The PDK used here is IHP SG13G2 with a modified .lib file: the timing, capacitance and power values were changed, while the .lef, .gds and wire RC files are unchanged. All results below are for the modified .lib, and differ from what the original PDK gives.

===== src/rtl/wfa_align_ctrl.sv =====
// wfa_align_ctrl: top-level alignment sequencer for the WFA tile engine.
// Opens the host load window, seeds the extend FIFO with the origin
// diagonal, dispatches FIFO words to the extend lanes, steps the score
// wavefront by wavefront up to MAX_SCORE and hands off to traceback.
module wfa_align_ctrl #(
    parameter int NUM_EXTEND    = 8,
    parameter int TILE_SIZE     = 512,
    parameter int LOG_TILE_SIZE = $clog2(TILE_SIZE),
    parameter int TB_ADDR       = 10,
    parameter int FIFO_WIDTH    = 2*LOG_TILE_SIZE+TB_ADDR+2,
    parameter int MAX_SCORE     = 255,
    parameter int SCORE_W       = $clog2(MAX_SCORE+1),
    parameter int CYC_W         = 32
) (
    input  logic                             clk,
    input  logic                             rst,
    input  logic                             load,
    input  logic                             start,
    input  logic [LOG_TILE_SIZE:0]           ref_len,
    input  logic [LOG_TILE_SIZE:0]           qry_len,
    output logic                             load_en,
    output logic [NUM_EXTEND*FIFO_WIDTH-1:0] fifo_din,
    output logic                             fifo_wen,
    input  logic                             fifo_full,
    output logic                             fifo_ren,
    input  logic                             fifo_empty,
    input  logic [NUM_EXTEND-1:0]            is_finish,
    input  logic                             reached_end,
    output logic                             wf_next,
    input  logic                             wf_ready,
    output logic                             tb_start,
    input  logic                             tb_done,
    output logic [SCORE_W-1:0]               score,
    output logic [CYC_W-1:0]                 cycles,
    output logic                             busy,
    output logic                             done,
    output logic                             error
);

    typedef enum logic [2:0] {
        S_IDLE, S_LOAD, S_SEED, S_ALIGN, S_NEXT, S_TB, S_DONE, S_ERR
    } state_t;

    localparam int DIN_W = NUM_EXTEND*FIFO_WIDTH;
    // Lane-0 origin word: valid=1, is_extend=1, k=0, offset=0, tbAddr=0.
    localparam logic [FIFO_WIDTH-1:0] SEED_WORD = {2'b11, {(FIFO_WIDTH-2){1'b0}}};
    localparam logic [SCORE_W-1:0]    SCORE_MAX = SCORE_W'(MAX_SCORE);

    state_t                   state;
    logic [LOG_TILE_SIZE:0]   ref_q;
    logic [LOG_TILE_SIZE:0]   qry_q;
    logic                     inflight;  // a FIFO read is still propagating into the lanes
    logic                     fl_cnt;    // age of the in-flight read when lanes never drop
    logic                     idle_cnt;  // first drained cycle seen, one more ends the wavefront
    logic                     wf_sent;   // wf_next already issued for this NEXT visit
    logic                     all_fin;
    logic                     lens_ok;
    logic                     drained;

    assign all_fin = &is_finish;
    assign lens_ok = (|ref_q) && (|qry_q);
    assign drained = fifo_empty && all_fin && !inflight;

    // The seed strobe looks at fifo_full in the same cycle, so a write is never
    // issued against a full FIFO and exactly one write is accepted.
    assign fifo_wen = (state == S_SEED) && !fifo_full && lens_ok;
    assign fifo_din = (state == S_SEED) ? DIN_W'(SEED_WORD) : '0;
    // reached_end overrides dispatch, so no read is launched on the way to TB.
    assign fifo_ren = (state == S_ALIGN) && !reached_end && !fifo_empty && all_fin && !inflight;

    assign load_en = (state == S_LOAD);
    assign busy    = (state == S_SEED) || (state == S_ALIGN) || (state == S_NEXT) || (state == S_TB);
    assign done    = (state == S_DONE);
    assign error   = (state == S_ERR);

    // Sequencer FSM with score, cycle counter, read tracking and handshake pulses.
    always_ff @(posedge clk or negedge rst) begin
        if (!rst) begin
            state    <= S_IDLE;
            ref_q    <= '0;
            qry_q    <= '0;
            score    <= '0;
            cycles   <= '0;
            wf_next  <= 1'b0;
            tb_start <= 1'b0;
            inflight <= 1'b0;
            fl_cnt   <= 1'b0;
            idle_cnt <= 1'b0;
            wf_sent  <= 1'b0;
        end else begin
            wf_next  <= 1'b0;
            tb_start <= 1'b0;
            if (busy && (cycles != '1)) begin
                cycles <= cycles + 1'b1;
            end
            case (state)
                S_IDLE: begin
                    if (load) state <= S_LOAD;
                end
                S_LOAD: begin
                    if (start) begin
                        ref_q  <= ref_len;
                        qry_q  <= qry_len;
                        score  <= '0;
                        cycles <= '0;
                        state  <= ((ref_len == '0) || (qry_len == '0)) ? S_DONE : S_SEED;
                    end
                end
                S_SEED: begin
                    if (fifo_wen) begin
                        state    <= S_ALIGN;
                        inflight <= 1'b0;
                        idle_cnt <= 1'b0;
                    end
                end
                S_ALIGN: begin
                    if (reached_end) begin
                        state    <= S_TB;
                        tb_start <= 1'b1;
                        inflight <= 1'b0;
                        idle_cnt <= 1'b0;
                    end else begin
                        if (fifo_ren) begin
                            inflight <= 1'b1;
                            fl_cnt   <= 1'b0;
                        end else if (inflight) begin
                            if (!all_fin || fl_cnt) inflight <= 1'b0;
                            else                    fl_cnt   <= 1'b1;
                        end
                        if (drained) begin
                            if (idle_cnt) begin
                                state    <= S_NEXT;
                                idle_cnt <= 1'b0;
                                wf_sent  <= 1'b0;
                            end else begin
                                idle_cnt <= 1'b1;
                            end
                        end else begin
                            idle_cnt <= 1'b0;
                        end
                    end
                end
                S_NEXT: begin
                    if (reached_end) begin
                        state    <= S_TB;
                        tb_start <= 1'b1;
                    end else if (!wf_sent) begin
                        if (score == SCORE_MAX) begin
                            state <= S_ERR;
                        end else begin
                            score   <= score + 1'b1;
                            wf_next <= 1'b1;
                            wf_sent <= 1'b1;
                        end
                    end else if (wf_ready) begin
                        state    <= S_ALIGN;
                        inflight <= 1'b0;
                        idle_cnt <= 1'b0;
                    end
                end
                S_TB: begin
                    if (tb_done) state <= S_DONE;
                end
                S_DONE, S_ERR: begin
                    if (load) state <= S_LOAD;
                end
                default: state <= S_IDLE;
            endcase
        end
    end

endmodule


===== config.mk =====
export PLATFORM = ihp-sg13g2
export DESIGN_NAME = wfa_align_ctrl
export DESIGN_NICKNAME = d
export VERILOG_FILES = /design/src/rtl/wfa_align_ctrl.sv
export SDC_FILE = /design/constraint.sdc
export NUM_CORES = 1
export LEC_CHECK = 0
export ABC_CLOCK_PERIOD_IN_PS = 2200
export BUFFER_PORTS_ARGS = -buffer_cell sg13g2_buf_2
export CAP_MARGIN = 20
export CORE_MARGIN = 24
export CORE_UTILIZATION = 45
export CTS_CLUSTER_SIZE = 8
export DETAILED_ROUTE_END_ITERATION = 6
export GPL_ROUTABILITY_DRIVEN = 1
export LIB_FILES = /design/modified/sg13g2_stdcell_typ_1p20V_25C.lib
export PLACE_DENSITY_LB_ADDON = 0.1
export SKIP_CTS_REPAIR_TIMING = 1
export SYNTH_ARGS = -nofsm -noshare
export SYNTH_HDL_FRONTEND = slang
export SYNTH_SLANG_ARGS = --single-unit

===== constraint.sdc =====
create_clock -name clk -period 2.2 [get_ports clk]
set_clock_uncertainty 0.05 [all_clocks]
set_input_delay 0.33 -clock clk [delete_from_list [all_inputs] [get_ports clk]]
set_output_delay 0.33 -clock clk [all_outputs]
set_load 0.005 [all_outputs]

===== ihp-sg13g2_excerpts/config.mk =====
# Some lines of ihp-sg13g2/config.mk
# The design's config.mk overrides what is set with ?=.
export DONT_USE_CELLS += \
sg13g2_lgcp_1 \
sg13g2_sighold \
sg13g2_slgcp_1 \
sg13g2_dfrbp_2
export IO_PLACER_V ?= Metal2
export IO_PLACER_H ?= Metal3
export MIN_ROUTING_LAYER    ?= Metal2
export MAX_ROUTING_LAYER    ?= Metal5

===== ihp-sg13g2_excerpts/tech.lef =====
# Some lines of ihp-sg13g2/lef/sg13g2_tech.lef
LAYER Metal1
  TYPE ROUTING ;
  DIRECTION HORIZONTAL ;
  PITCH 0.42 ;
  WIDTH 0.16 ;
END Metal1
LAYER Metal2
  TYPE ROUTING ;
  DIRECTION VERTICAL ;
  PITCH 0.48 ;
  WIDTH 0.20 ;
END Metal2
LAYER Metal3
  TYPE ROUTING ;
  DIRECTION HORIZONTAL ;
  PITCH 0.42 ;
  WIDTH 0.20 ;
END Metal3
LAYER Metal4
  TYPE ROUTING ;
  DIRECTION VERTICAL ;
  PITCH 0.48 ;
  WIDTH 0.20 ;
END Metal4
LAYER Metal5
  TYPE ROUTING ;
  DIRECTION HORIZONTAL ;
  PITCH 0.42 ;
  WIDTH 0.20 ;
END Metal5
# Some lines of ihp-sg13g2/lef/sg13g2_stdcell.lef
SITE CoreSite
  CLASS CORE ;
  SIZE 0.48 BY 3.78 ;
END CoreSite

===== ihp-sg13g2_excerpts/setRC.tcl =====
# Some lines of ihp-sg13g2/setRC.tcl
# kohm/um and pF/um, for estimates until the routed wires are extracted.
set_layer_rc -layer Metal2 -resistance 2.53519E-03 -capacitance 1.69121E-04
set_layer_rc -layer Metal3 -resistance 1.54329E-03 -capacitance 1.82832E-04
set_layer_rc -layer Metal4 -resistance 6.31424E-04 -capacitance 1.66454E-04
set_layer_rc -layer Metal5 -resistance 6.84051E-04 -capacitance 8.57431E-05
set_wire_rc -signal -resistance 2.07259E-03 -capacitance 1.73072E-04
set_wire_rc -clock -resistance 2.48603E-03 -capacitance 1.44812E-04

===== ihp-sg13g2_excerpts/modified/cells.lib =====
/* Modified .lib (not the original IHP SG13G2 values) */
/* Excerpt of the modified library that the flow read. Cells: for some kinds of gate, the type with
   the most total area after synthesis (run 1). It also covers part of the worst setup path after
   synthesis (run 1). Delay tables are given for some arcs of that path, cut to the rows and columns
   near its slews and loads. Of an arc's conditions, only those that set its delay on the path are
   kept. Further tables are examples, with their first few index points only. Everything else is
   left out. */
/* /design/modified/sg13g2_stdcell_typ_1p20V_25C.lib (modified) */
library (sg13g2_stdcell_typ_1p20V_25C) {
  delay_model : table_lookup;
  capacitive_load_unit (1,pf);
  leakage_power_unit : "1pW";
  time_unit : "1ns";
  voltage_unit : "1V";
  nom_voltage : 1.2;
  power_lut_template (POWER_7x7ds1) {
    variable_1 : input_transition_time;
    variable_2 : total_output_net_capacitance;
  }
  lu_table_template (TIMING_DELAY_7x7ds1) {
    variable_1 : input_net_transition;
    variable_2 : total_output_net_capacitance;
  }
  power_lut_template (passive_POWER_7x1ds1) {
    variable_1 : input_transition_time;
  }
  cell (sg13g2_a21oi_1) {
    area : 9.072;
    cell_leakage_power : 227.809;
    pin (Y) {
      direction : "output";
      function : "!((A1*A2)+B1)";
    }
    pin (A1) {
      direction : "input";
      capacitance : 0.00220016;
      rise_capacitance : 0.00217972;
      fall_capacitance : 0.0022206;
    }
    pin (A2) {
      direction : "input";
      capacitance : 0.00222613;
      rise_capacitance : 0.00225995;
      fall_capacitance : 0.00219231;
    }
    pin (B1) {
      direction : "input";
      capacitance : 0.00210115;
      rise_capacitance : 0.00215262;
      fall_capacitance : 0.00204969;
    }
  }
  cell (sg13g2_a21oi_2) {
    area : 14.5152;
    pin (Y) {
      direction : "output";
      function : "!((A1*A2)+B1)";
      timing () {
        related_pin : "A2";
        timing_sense : negative_unate;
        timing_type : combinational;
        cell_fall (TIMING_DELAY_7x7ds1) {
          index_1 ("0.0186, 0.0966, 0.174");
          index_2 ("0.001, 0.0468");
          values ( \
            "0.0594586, 0.20137", \
            "0.100303, 0.255956", \
            "0.126489, 0.303067" \
          );
        }
      }
    }
    pin (A1) {
      direction : "input";
      capacitance : 0.00424352;
      rise_capacitance : 0.00420342;
      fall_capacitance : 0.00428361;
    }
    pin (A2) {
      direction : "input";
      capacitance : 0.0044386;
      rise_capacitance : 0.00450509;
      fall_capacitance : 0.00437212;
    }
    pin (B1) {
      direction : "input";
      capacitance : 0.00411728;
      rise_capacitance : 0.0042206;
      fall_capacitance : 0.00401395;
    }
  }
  cell (sg13g2_and2_1) {
    area : 9.072;
    pin (X) {
      direction : "output";
      function : "(A*B)";
      timing () {
        related_pin : "A";
        timing_sense : positive_unate;
        timing_type : combinational;
        cell_rise (TIMING_DELAY_7x7ds1) {
          index_1 ("0.0186, 0.0966");
          index_2 ("0.001, 0.0234, 0.039");
          values ( \
            "0.0961314, 0.195869, 0.259238", \
            "0.142806, 0.243955, 0.307214" \
          );
        }
      }
    }
    pin (A) {
      direction : "input";
      capacitance : 0.00272054;
      rise_capacitance : 0.00272248;
      fall_capacitance : 0.00271859;
    }
    pin (B) {
      direction : "input";
      capacitance : 0.00271365;
      rise_capacitance : 0.00277077;
      fall_capacitance : 0.00265653;
    }
  }
  cell (sg13g2_and4_1) {
    area : 14.5152;
    cell_leakage_power : 230.902;
    pin (X) {
      direction : "output";
      function : "(A*B*C*D)";
    }
    pin (A) {
      direction : "input";
      capacitance : 0.00253565;
      rise_capacitance : 0.00252135;
      fall_capacitance : 0.00254996;
    }
    pin (B) {
      direction : "input";
      capacitance : 0.0026705;
      rise_capacitance : 0.00270738;
      fall_capacitance : 0.0026336;
    }
    pin (C) {
      direction : "input";
      capacitance : 0.00266557;
      rise_capacitance : 0.00271242;
      fall_capacitance : 0.00261873;
    }
    pin (D) {
      direction : "input";
      capacitance : 0.00267409;
      rise_capacitance : 0.00273104;
      fall_capacitance : 0.00261713;
    }
  }
  cell (sg13g2_buf_1) {
    area : 7.2576;
    cell_leakage_power : 131.277;
    pin (X) {
      direction : "output";
      function : "A";
      timing () {
        related_pin : "A";
        timing_sense : positive_unate;
        timing_type : combinational;
        cell_rise (TIMING_DELAY_7x7ds1) {
          index_1 ("0.0186, 0.0966, 0.174");
          index_2 ("0.001, 0.0234, 0.039");
          values ( \
            "0.0750484, 0.174126, 0.239925", \
            "0.125291, 0.225334, 0.291241", \
            "0.15672, 0.257876, 0.323658" \
          );
        }
      }
      internal_power () {
        related_pin : "A";
        rise_power (POWER_7x7ds1) {
          index_1 ("0.0186, 0.0966, 0.174");
          index_2 ("0.001, 0.0234, 0.039");
          values ( \
            "0.0105145, 0.0112689, 0.0112496", \
            "0.0100152, 0.0106336, 0.0107749", \
            "0.0100851, 0.0105387, 0.0105546" \
          );
        }
      }
    }
    pin (A) {
      direction : "input";
      capacitance : 0.00242183;
      rise_capacitance : 0.00245322;
      fall_capacitance : 0.00239043;
    }
  }
  cell (sg13g2_dfrbpq_1) {
    area : 48.9888;
    cell_leakage_power : 663.671;
    pin (Q) {
      direction : "output";
      function : "IQ";
      timing () {
        related_pin : "CLK";
        timing_sense : non_unate;
        timing_type : rising_edge;
        cell_rise (TIMING_DELAY_7x7ds1) {
          index_1 ("0.0186, 0.0966");
          index_2 ("0.001, 0.0234");
          values ( \
            "0.207895, 0.294669", \
            "0.257864, 0.345404" \
          );
        }
      }
    }
    pin (CLK) {
      direction : "input";
      capacitance : 0.00229883;
      rise_capacitance : 0.00246456;
      fall_capacitance : 0.00210549;
      internal_power () {
        rise_power (passive_POWER_7x1ds1) {
          index_1 ("0.0186, 0.0966");
          values ( \
            "0.0130352, 0.0125794" \
          );
        }
      }
    }
    pin (D) {
      direction : "input";
      capacitance : 0.00117828;
      rise_capacitance : 0.00116991;
      fall_capacitance : 0.00118667;
    }
    pin (RESET_B) {
      direction : "input";
      capacitance : 0.00422193;
      rise_capacitance : 0.00423017;
      fall_capacitance : 0.00421506;
    }
    ff (IQ,IQN) {
      clear : "RESET_B'";
      clocked_on : "CLK";
      next_state : "D";
    }
  }
  cell (sg13g2_inv_1) {
    area : 5.4432;
    cell_leakage_power : 69.9336;
    pin (Y) {
      direction : "output";
      function : "!(A)";
      timing () {
        related_pin : "A";
        timing_sense : negative_unate;
        timing_type : combinational;
        cell_rise (TIMING_DELAY_7x7ds1) {
          index_1 ("0.0186, 0.0966, 0.174");
          index_2 ("0.001, 0.0234, 0.039");
          values ( \
            "0.0269398, 0.111215, 0.167859", \
            "0.0521818, 0.166866, 0.225768", \
            "0.0647917, 0.210949, 0.27672" \
          );
        }
      }
    }
    pin (A) {
      direction : "input";
      capacitance : 0.00252336;
      rise_capacitance : 0.0025689;
      fall_capacitance : 0.00247782;
    }
  }
  cell (sg13g2_mux2_1) {
    area : 18.144;
    cell_leakage_power : 371.972;
    pin (X) {
      direction : "output";
      function : "(!S*A0)+(S*A1)";
      timing () {
        related_pin : "A0";
        timing_sense : positive_unate;
        timing_type : combinational;
        cell_rise (TIMING_DELAY_7x7ds1) {
          index_1 ("0.0186, 0.0966, 0.174");
          index_2 ("0.001, 0.0234, 0.039");
          values ( \
            "0.0987584, 0.187037, 0.242526", \
            "0.143152, 0.231846, 0.287456", \
            "0.173361, 0.263172, 0.31896" \
          );
        }
      }
      internal_power () {
        related_pin : "S";
        rise_power (POWER_7x7ds1) {
          index_1 ("0.0186, 0.0966, 0.174");
          index_2 ("0.001, 0.0234, 0.039");
          values ( \
            "0.0109829, 0.0114434, 0.0114767", \
            "0.0108724, 0.0113095, 0.0113802", \
            "0.0108346, 0.0111861, 0.0112607" \
          );
        }
      }
    }
    pin (A0) {
      direction : "input";
      capacitance : 0.00205761;
      rise_capacitance : 0.00208903;
      fall_capacitance : 0.00202618;
    }
    pin (A1) {
      direction : "input";
      capacitance : 0.00213461;
      rise_capacitance : 0.00216591;
      fall_capacitance : 0.00210332;
    }
    pin (S) {
      direction : "input";
      capacitance : 0.00373723;
      rise_capacitance : 0.00377148;
      fall_capacitance : 0.00370298;
    }
  }
  cell (sg13g2_nand3_1) {
    area : 9.072;
    cell_leakage_power : 92.4159;
    pin (Y) {
      direction : "output";
      function : "!(A*B*C)";
      timing () {
        related_pin : "A";
        timing_sense : negative_unate;
        timing_type : combinational;
        cell_rise (TIMING_DELAY_7x7ds1) {
          index_1 ("0.0186, 0.0966");
          index_2 ("0.001, 0.0234");
          values ( \
            "0.0215196, 0.0750852", \
            "0.0414071, 0.111189" \
          );
        }
      }
    }
    pin (A) {
      direction : "input";
      capacitance : 0.00290857;
      rise_capacitance : 0.0029449;
      fall_capacitance : 0.00287224;
    }
    pin (B) {
      direction : "input";
      capacitance : 0.00303958;
      rise_capacitance : 0.00314606;
      fall_capacitance : 0.00293311;
    }
    pin (C) {
      direction : "input";
      capacitance : 0.00300896;
      rise_capacitance : 0.00313125;
      fall_capacitance : 0.00288667;
    }
  }
  cell (sg13g2_nor2_1) {
    area : 7.2576;
    cell_leakage_power : 101.167;
    pin (Y) {
      direction : "output";
      function : "!(A+B)";
      timing () {
        related_pin : "A";
        timing_sense : negative_unate;
        timing_type : combinational;
        cell_rise (TIMING_DELAY_7x7ds1) {
          index_1 ("0.0186, 0.0966, 0.174");
          index_2 ("0.001, 0.0234");
          values ( \
            "0.0343973, 0.141792", \
            "0.0538007, 0.167313", \
            "0.0643438, 0.189581" \
          );
        }
      }
    }
    pin (A) {
      direction : "input";
      capacitance : 0.00319271;
      rise_capacitance : 0.00316279;
      fall_capacitance : 0.00322264;
    }
    pin (B) {
      direction : "input";
      capacitance : 0.00306501;
      rise_capacitance : 0.00314241;
      fall_capacitance : 0.00298761;
    }
  }
  cell (sg13g2_o21ai_1) {
    area : 9.072;
    cell_leakage_power : 230.485;
    pin (Y) {
      direction : "output";
      function : "!((A1+A2)*B1)";
      timing () {
        related_pin : "A1";
        timing_sense : negative_unate;
        timing_type : combinational;
        cell_rise (TIMING_DELAY_7x7ds1) {
          index_1 ("0.0186, 0.0966, 0.174");
          index_2 ("0.001, 0.0234");
          values ( \
            "0.0528048, 0.176665", \
            "0.0753252, 0.202265", \
            "0.0899684, 0.224174" \
          );
        }
      }
    }
    pin (A1) {
      direction : "input";
      capacitance : 0.00337155;
      rise_capacitance : 0.00346418;
      fall_capacitance : 0.00327892;
    }
    pin (A2) {
      direction : "input";
      capacitance : 0.0033406;
      rise_capacitance : 0.00352754;
      fall_capacitance : 0.00315366;
    }
    pin (B1) {
      direction : "input";
      capacitance : 0.00320963;
      rise_capacitance : 0.00329962;
      fall_capacitance : 0.00311964;
    }
  }
  cell (sg13g2_or4_1) {
    area : 14.5152;
    cell_leakage_power : 167.547;
    pin (X) {
      direction : "output";
      function : "(A+B+C+D)";
      timing () {
        related_pin : "A";
        timing_sense : positive_unate;
        timing_type : combinational;
        cell_rise (TIMING_DELAY_7x7ds1) {
          index_1 ("0.0186, 0.0966, 0.174");
          index_2 ("0.001, 0.0234, 0.039");
          values ( \
            "0.074305, 0.15091, 0.199514", \
            "0.121693, 0.19813, 0.24675", \
            "0.154439, 0.232234, 0.280677" \
          );
        }
      }
    }
    pin (A) {
      direction : "input";
      capacitance : 0.00222555;
      rise_capacitance : 0.00223688;
      fall_capacitance : 0.00221422;
    }
    pin (B) {
      direction : "input";
      capacitance : 0.00214755;
      rise_capacitance : 0.00217774;
      fall_capacitance : 0.00211737;
    }
    pin (C) {
      direction : "input";
      capacitance : 0.00211938;
      rise_capacitance : 0.00216322;
      fall_capacitance : 0.00207554;
    }
    pin (D) {
      direction : "input";
      capacitance : 0.00204877;
      rise_capacitance : 0.00213845;
      fall_capacitance : 0.00195909;
    }
  }
  cell (sg13g2_tielo) {
    area : 7.2576;
    cell_leakage_power : 85.0366;
    pin (L_LO) {
      direction : "output";
      function : "0";
    }
  }
  cell (sg13g2_xnor2_1) {
    area : 14.5152;
    cell_leakage_power : 218.139;
    pin (Y) {
      direction : "output";
      function : "!(A^B)";
    }
    pin (A) {
      direction : "input";
      capacitance : 0.00466609;
      rise_capacitance : 0.00469363;
      fall_capacitance : 0.00463854;
    }
    pin (B) {
      direction : "input";
      capacitance : 0.0042233;
      rise_capacitance : 0.00424098;
      fall_capacitance : 0.00420562;
    }
  }
  cell (sg13g2_xor2_1) {
    area : 14.5152;
    pin (X) {
      direction : "output";
      function : "(A^B)";
      timing () {
        related_pin : "A";
        timing_sense : positive_unate;
        timing_type : combinational;
        when : "!B";
        cell_rise (TIMING_DELAY_7x7ds1) {
          index_1 ("0.0966, 0.174");
          index_2 ("0.001, 0.0234");
          values ( \
            "0.111963, 0.249084", \
            "0.13762, 0.27409" \
          );
        }
      }
    }
    pin (A) {
      direction : "input";
      capacitance : 0.00476857;
      rise_capacitance : 0.00482533;
      fall_capacitance : 0.00471181;
    }
    pin (B) {
      direction : "input";
      capacitance : 0.00426256;
      rise_capacitance : 0.00432992;
      fall_capacitance : 0.00419519;
    }
  }
}

Results with the modified .lib:
======== The excerpt's cells in the synthesized netlist (run 1) ========
cells by type
  cell type                      number  area of all instances (µm²)
  dfrbpq_1                       69      3380.2
  buf_1                          249     1807.1
  mux2_1                         21      381.0
  nor2_1                         49      355.6
  xnor2_1                        20      290.3
  o21ai_1                        28      254.0
  nand3_1                        19      172.4
  inv_1                          18      98.0
  and4_1                         6       87.1
  and2_1                         9       81.6
  a21oi_1                        8       72.6
  or4_1                          4       58.1
  a21oi_2                        1       14.5
  xor2_1                         1       14.5
  tielo                          1       7.3
  types not in the excerpt (17)  99      981.5
  total                          602     8055.8

======== Worst setup path after synthesis (run 1), arc by arc ========
No wires, ideal clock.
launch
  kind .................................... register to register
  launch clock arrival .................... 0.0000 ns
arcs
  cell type  timing arc  edge in and out  input slew (ns)  load capacitance (pF)  arc delay (ns)  output arrival (ns)
  dfrbpq_1   CLK->Q      rise->rise       0.0000           0.0160                 0.2541          0.2541
  xor2_1     A->X        rise->rise       0.0995           0.0218                 0.2400          0.4941
  and4_2     B->X        rise->rise       0.2131           0.0177                 0.3782          0.8723
  and3_1     C->X        rise->rise       0.1065           0.0063                 0.2215          1.0938
  and2_2     B->X        rise->rise       0.0672           0.0085                 0.1742          1.2680
  and2_1     A->X        rise->rise       0.0557           0.0077                 0.1482          1.4162
  a21oi_2    A2->Y       rise->fall       0.0668           0.0012                 0.0853          1.5015
end of the path
  arrival ................................. 1.5015 ns
  required time ........................... 1.9750 ns
  setup slack ............................. 0.4734 ns

Results with the modified .lib:
==> results.md, run 1 <==
- Crit path kind: reg -> out
- Routability congestion estimate: 0.629
- Clock period minus worst slack: 2020 ps
- Max-fanout violation count: 1
- Outcome: complete, but fails checks
- GR Layer Usage Metal3: 0.145
- Post-route DRC: 0
- CTS Root Cell: buf_4
- Deepest level of the CTS H-tree: 4
- GR Layer Usage Metal2: 0.196
- Final setup vio count: 0
- HP Start: reached_end
- Metal2 wire length: 11200 microns
- Wire length on Metal4: 202 microns
- Fillers: 910
- Routed wire length: 21900 microns
- Setup slack after layout: 177 ps
- Maxcap violations: 0
- Synth Warn #: 1
- CP Capture Type: output port
- CP Launch Type: flip-flop
- CTS clk-pin slew, worst paths: 60 ps
- Vias per cell: 4.70
- Post-synthesis cell area: 8060 sq um
- 1st-iter DRT viols: 122
- Syn avg cell area: 13.4 sq um
- Layout Nets: 784
- Chip width: 182 microns
- Metal3 WL: 10500 microns
- Diode count: 0
- DP Wirelength: 18400 microns
- Metal4 capacity usage during global routing: 0
- Worst Tran Pin Value: 367 ps
- Io pins: 325
- Tapcell count: 0
- Site Rows: 34
- Most frequent cells in the layout: tielo, buf_2, dfrbpq_1
- Netlist cell types: 32
- Start of the worst register-to-register path: cycles[0]$_DFF_PN0_
- Share of cells above drive strength 1: 0.155
- Vias in the first global route: 3787
- Seq/Total Area, Yosys: 0.420
- Detailed-route via count: 3556
- CP startpoint: state[2]$_DFFE_PN0P_
- Initial Util: 0.470
- Post-route ant nets: 0
- Number of synthesized register bits: 69
- Area growth, synth to finish: 22.2%
- CTS buffer count: 17
- Commonest non-fill, non-tap cell in the layout: tielo
- Area of the core: 17100 sq um
- Fin Hold WS: 15.4 ps
- IO buf count: 86
- Power density over cell area: 532 nW/um^2
- Slew HR: 0.854
- Core Util, Final: 0.574
- Grt total ovfl: 0
- Period utilization: 0.920
- Static leakage: 0.731 uW
- Die area: 33100 sq um
- Cells after Synth: 602
- Grt peak-use layer: Metal2
- RSZ-0062 raised after global routing: false
- Setup WS pre-CTS: 250 ps
- DRT Pass-1 Iters: 4
- CTS tree: built
- Pins Over Slew Limit: 0
- Crit path DAT: 1640 ps
- Required @ worst endpoint: 1820 ps
- Failing checks: fanout limit
- HP Class: in -> reg
- Average routed wire per standard cell: 29.0 microns
- Clock sinks: 69
- Largest net degree at the start of global routing: 17
- CP Max Fanout: 8
- Clock latency on the worst-skew pair: 550 ps
- FMAX: 494 MHz
- Longest Clk Path Bufs: 2
- Global-route wire length before repair: 30000 microns
- GRT Total Usage: 0.0841
- Final Power: 5240 uW
- Die height: 182 microns
- Initial antenna violation count: 0
- Max IR drop VDD: 11.5 mV
- Final Hold Fails: 0
## path summary, 6_finish.rpt
check,end,cells after the start,slack [ps]
max in group asynchronous,cycles[25]$_DFF_PN0_,3,1350
min in group asynchronous,qry_q[0]$_DFFE_PN0P_,1,80
worst max-delay path,fifo_ren,7,180
worst max register to register,cycles[29]$_DFF_PN0_,7,220
worst min register to register,fl_cnt$_DFFE_PN0P_,2,310
worst min-delay path,tb_start$_DFF_PN0_,3,20
## cells in the mapped netlist
library cell  number  area (sq um)
and3_1             6          76.2
a21o_1             1          12.7
buf_1            249          1810
nand2_1           21           152
dfrbpq_1          69          3380
inv_1             18          98.0
nor2_1            49           356
nand3b_1           2          25.4
and2_1             9          81.6
a221oi_1           5          72.6
nor4_1            13           142
nand2b_1          10          90.7
xor2_1             1          14.5
a22oi_1            3          32.5
or4_1              4          58.1
and4_2             1          16.3
nor2b_1            2          18.1
or2_1              3          27.2
xnor2_1           20           290
and4_1             6          87.1
buf_2              2          18.1
a21oi_1            8          72.6
nand3_1           19           172
or3_1              1          12.7
tielo              1          7.26
nor3_1            17           154
and2_2             1          10.9
a21oi_2            1          14.5
nand4_1           10           109
o21ai_1           28           254
nand2_2            1          10.9
mux2_1            21           381
## power by group
| group | switching [uW] | internal [uW] |
|---|---|---|
| logic | 478 | 666 |
| registers | 133 | 2470 |
| clock network | 351 | 1140 |
| total | 962 | 4280 |
## worst max-delay path: stages (launching register included)
cell and delay (ps):
dfrbpq_1 260, buf_4 160, buf_8 140, nand3b_1 130, nor2_2 90, nand2_2 80
nor3_1 90, buf_2 150
## registers in the layout (all words and copies together), names as in the netlist
signal	cells
tb_start	1
state	3
fl_cnt	1
qry_q	10
wf_sent	1
ref_q	10
wf_next	1
idle_cnt	1
cycles	32
inflight	1
score	8
## kinds of logic (layout without fill, tap and decap cells)
| logic type | count (synthesis) | count (layout) | synth area share |
|---|---|---|---|
| buf+inv | 269 | 186 | 0.239 |
| simple gates | 175 | 175 | 0.199 |
| flops | 69 | 69 | 0.420 |
| compound gates | 46 | 46 | 0.0570 |
| xor+xnor | 21 | 21 | 0.0378 |
| mux | 21 | 21 | 0.0473 |
| other cells | 1 | 238 | 0.000901 |
## metrics by stage
| stage | instances | cell area [sq um] | setup TNS [ps] |
|---|---|---|---|
| global route | 756 | 9850 | 0 |
| global placement | 707 | 8980 | 0 |
| detailed placement | 707 | 8980 | 0 |
| floorplan | 839 | 9780 | 0 |
| finish | 756 | 9850 | 0 |
| CTS | 735 | 9450 | -79.6 |
## area by class of cell
class | instances | area, sq um | share of cell area
tie | 238 | 1730 | 0.175
sequential | 69 | 3380 | 0.343
inverter | 18 | 98.0 | 0.00995
multi-input combinational | 263 | 2750 | 0.280
timing repair buffer | 140 | 1420 | 0.144
clock buffer | 28 | 472 | 0.0479
## per-layer routing
metal / vias up / part of all wire
Metal4: 0 / 0.0092
Metal3: 35 / 0.48
Metal1: 1875 / -
Metal2: 1646 / 0.51
Metal5: - / 0
Power figures use the tool's default switching activity.
==> inputs of run 2 (changes only) <==
--- a/config.mk
+++ b/config.mk
@@ -15,6 +15,7 @@
 export GPL_ROUTABILITY_DRIVEN = 1
 export LIB_FILES = /design/modified/sg13g2_stdcell_typ_1p20V_25C.lib
 export PLACE_DENSITY_LB_ADDON = 0.1
+export RECOVER_POWER = 25
 export SKIP_CTS_REPAIR_TIMING = 1
 export SYNTH_ARGS = -nofsm -noshare
 export SYNTH_HDL_FRONTEND = slang
Results with the modified .lib:
==> results.md, run 2 (synthesis gave the netlist of run 1 again) <==
- Average routed wire per standard cell: 28.9 microns (about the same)
- Period utilization: 0.916 (-0.00357)
- Routability congestion estimate: 0.629 (unchanged)
- Share of cells above drive strength 1: 0.151 (-0.00397)
- Clock sinks: 69 (unchanged)
- Initial antenna violation count: 0 (unchanged)
- CTS Root Cell: buf_4
- Max IR drop VDD: 11.5 mV (about the same)
- Area of the core: 17100 sq um (unchanged)
- Switch Pwr: 960 uW (-0.25%)
- Fin cells: 756 (unchanged)
- Start of the worst register-to-register path: cycles[0]$_DFF_PN0_
- Vias in the first global route: 3787 (unchanged)
- CTS clk-pin slew, worst paths: 60 ps (about the same)
- HP Start: reached_end
- Internal: 4270 uW (about the same)
- Hold EP: tb_start$_DFF_PN0_
- Power density over cell area: 532 nW/um^2 (about the same)
- Combinational power share: 0.218 (about the same)
- Site Rows: 34 (unchanged)
- Deepest level of the CTS H-tree: 4 (unchanged)
- Inst Count DP: 707 (unchanged)
- Vias per cell: 4.69 (-0.31%)
- Failing checks: fanout limit
- CP Capture Type: output port
- 1st-iter DRT viols: 140 (+15%)
- IO buf count: 86 (unchanged)
- GRT Total Usage: 0.0841 (unchanged)
- Layout Nets: 784 (unchanged)
- Metal3 WL: 10500 microns (-0.23%)
- Global-route wire length before repair: 30000 microns (unchanged)
- Clock Power Share: 0.284 (about the same)
- Biggest register: cycles
- Io pins: 325 (unchanged)
- Worst Tran Pin Value: 367 ps (+0.000238 ps)
- CP cell instances: buf_4, buf_8, nand3b_1, nor2_2, nand2_2, nor3_1, buf_2
- Die area: 33100 sq um (unchanged)
- DR top layer: Metal4
- Grt total ovfl: 0 (unchanged)
- Delay of the slowest critical-path stage: 260 ps (about the same)
- Area growth, synth to finish: 22.1%
- Clock period minus worst slack: 2020 ps (-7.85 ps)
- RSZ-0062 raised after global routing: false
- Outcome: complete, but fails checks
- Wire length on Metal4: 271 microns (+34%)
- HP Class: in -> reg
- CP Launch Type: flip-flop
- Hold Crit Depth: 3 (unchanged)
- Required @ worst endpoint: 1820 ps (about the same)
- Buf+Inv Stages, Crit Path: 3 (unchanged)
- Initial Util: 0.470 (unchanged)
- Flop-to-flop setup slack: 220 ps (about the same)
- Crit path DAT: 1640 ps (about the same)
- Metal2 wire length: 11100 microns (-0.59%)
- DRT Pass-1 Iters: 4 (unchanged)
- Maxcap violations: 0 (unchanged)
- Detailed-route via count: 3545 (-0.31%)
- CTS tree: built
- Pins Over Slew Limit: 0 (unchanged)
- Largest net degree at the start of global routing: 17 (unchanged)
- Final setup vio count: 0 (unchanged)
- Final Cell Area: 9840 sq um (-0.11%)
- DP Wirelength: 18400 microns (unchanged)
- Crit path kind: reg -> out
- Number of cells on the worst reg-to-reg path: 7 (unchanged)
- Tapcell count: 0 (unchanged)
- FMAX: 496 MHz (+0.39%)
- CTS buffer count: 17 (unchanged)
- Final Hold Fails: 0 (unchanged)
- Post-route ant nets: 0 (unchanged)
- CP Max Fanout: 8 (unchanged)
- Chip width: 182 microns (unchanged)
- Longest Clk Path Bufs: 2 (unchanged)
- Sequential share of power: 0.498 (about the same)
- Slew HR: 0.854 (unchanged)
- Post-DP Area: 8980 sq um (unchanged)
- Diode count: 0 (unchanged)
- Crit-path leading delay family: buffers and inverters
- Max-fanout violation count: 1 (unchanged)
- Routed wire length: 21900 microns (about the same)
- Switch share: 0.183 (-0.000293)
- Worst flop-to-flop path endpoint: cycles[29]$_DFF_PN0_
- Commonest non-fill, non-tap cell in the layout: tielo
- Static leakage: 0.731 uW (about the same)
- Number of flip-flops under the largest register name: 32 (unchanged)
- Die height: 182 microns (unchanged)
- Top flop regs: cycles x32, qry_q x10, ref_q x10
- Crit path max-delay cell type: dfrbpq_1
- Clock latency on the worst-skew pair: 550 ps (about the same)
- Post-route DRC: 0 (unchanged)
- Most frequent cells in the layout: tielo, buf_2, dfrbpq_1
-- run 2: cell types whose count changed in the layout (fill, tap and decap cells not counted) --
cell | before | now
buf_1 | 37 | 40
buf_2 | 89 | 87
buf_4 | 3 | 2
-- run 2: layout make-up --
cell class              instances  area, sq um
multi-input cells             263         2750
inverters                      18         98.0
tie cells                     238         1730
fillers                       913         7310
repair buffers                140         1400
flip-flops and latches         69         3380
clock buffers                  28          472
-- run 2: per-layer routing --
metal / track usage / vias to the layer above
Metal5: 0 / -
Metal4: 0 / 0
Metal3: 0.145 / 42
Metal2: 0.196 / 1628
Metal1: - / 1875
-- run 2: worst max-delay path by stage --
stage	from	endpoint	slack, ps	depth (start not counted)
after floorplan	state[2]$_DFFE_PN0P_	cycles[10]$_DFF_PN0_	470	6
after global placement	cycles[0]$_DFF_PN0_	cycles[29]$_DFF_PN0_	350	7
after detailed placement	cycles[0]$_DFF_PN0_	cycles[29]$_DFF_PN0_	250	7
after CTS	state[2]$_DFFE_PN0P_	fifo_ren	-80	7
after global routing	state[2]$_DFFE_PN0P_	fifo_ren	20	7
final	state[2]$_DFFE_PN0P_	fifo_ren	180	7
-- run 2: metrics by stage --
step           power [uW]  setup slack, ps  hold slack (ps)  TNS (ps)   util
6_report             5230              185             19.0         0  0.574
5_1_grt              5460             20.1             3.94         0  0.574
4_1_cts              5110            -79.6            -25.5     -79.6  0.551
3_5_place_dp         3630              250              284         0  0.524
3_3_place_gp         3620              346              279         0  0.524
2_1_floorplan        3380              473              265         0      -
-- run 2: power by group through the flow --
stage                     sequential (uW)  combinational, uW  clock [uW]
after global placement               2630                991           0
after global routing                 2630               1260        1570
after CTS                            2600               1000        1510
final                                2610               1140        1490
after floorplan                      2600                779           0
after detailed placement             2630               1000           0
-- run 2: tightest hold or removal path, stage by stage --
cell and delay, ps:
buf_2 130, inv_1 70, a21oi_1 50
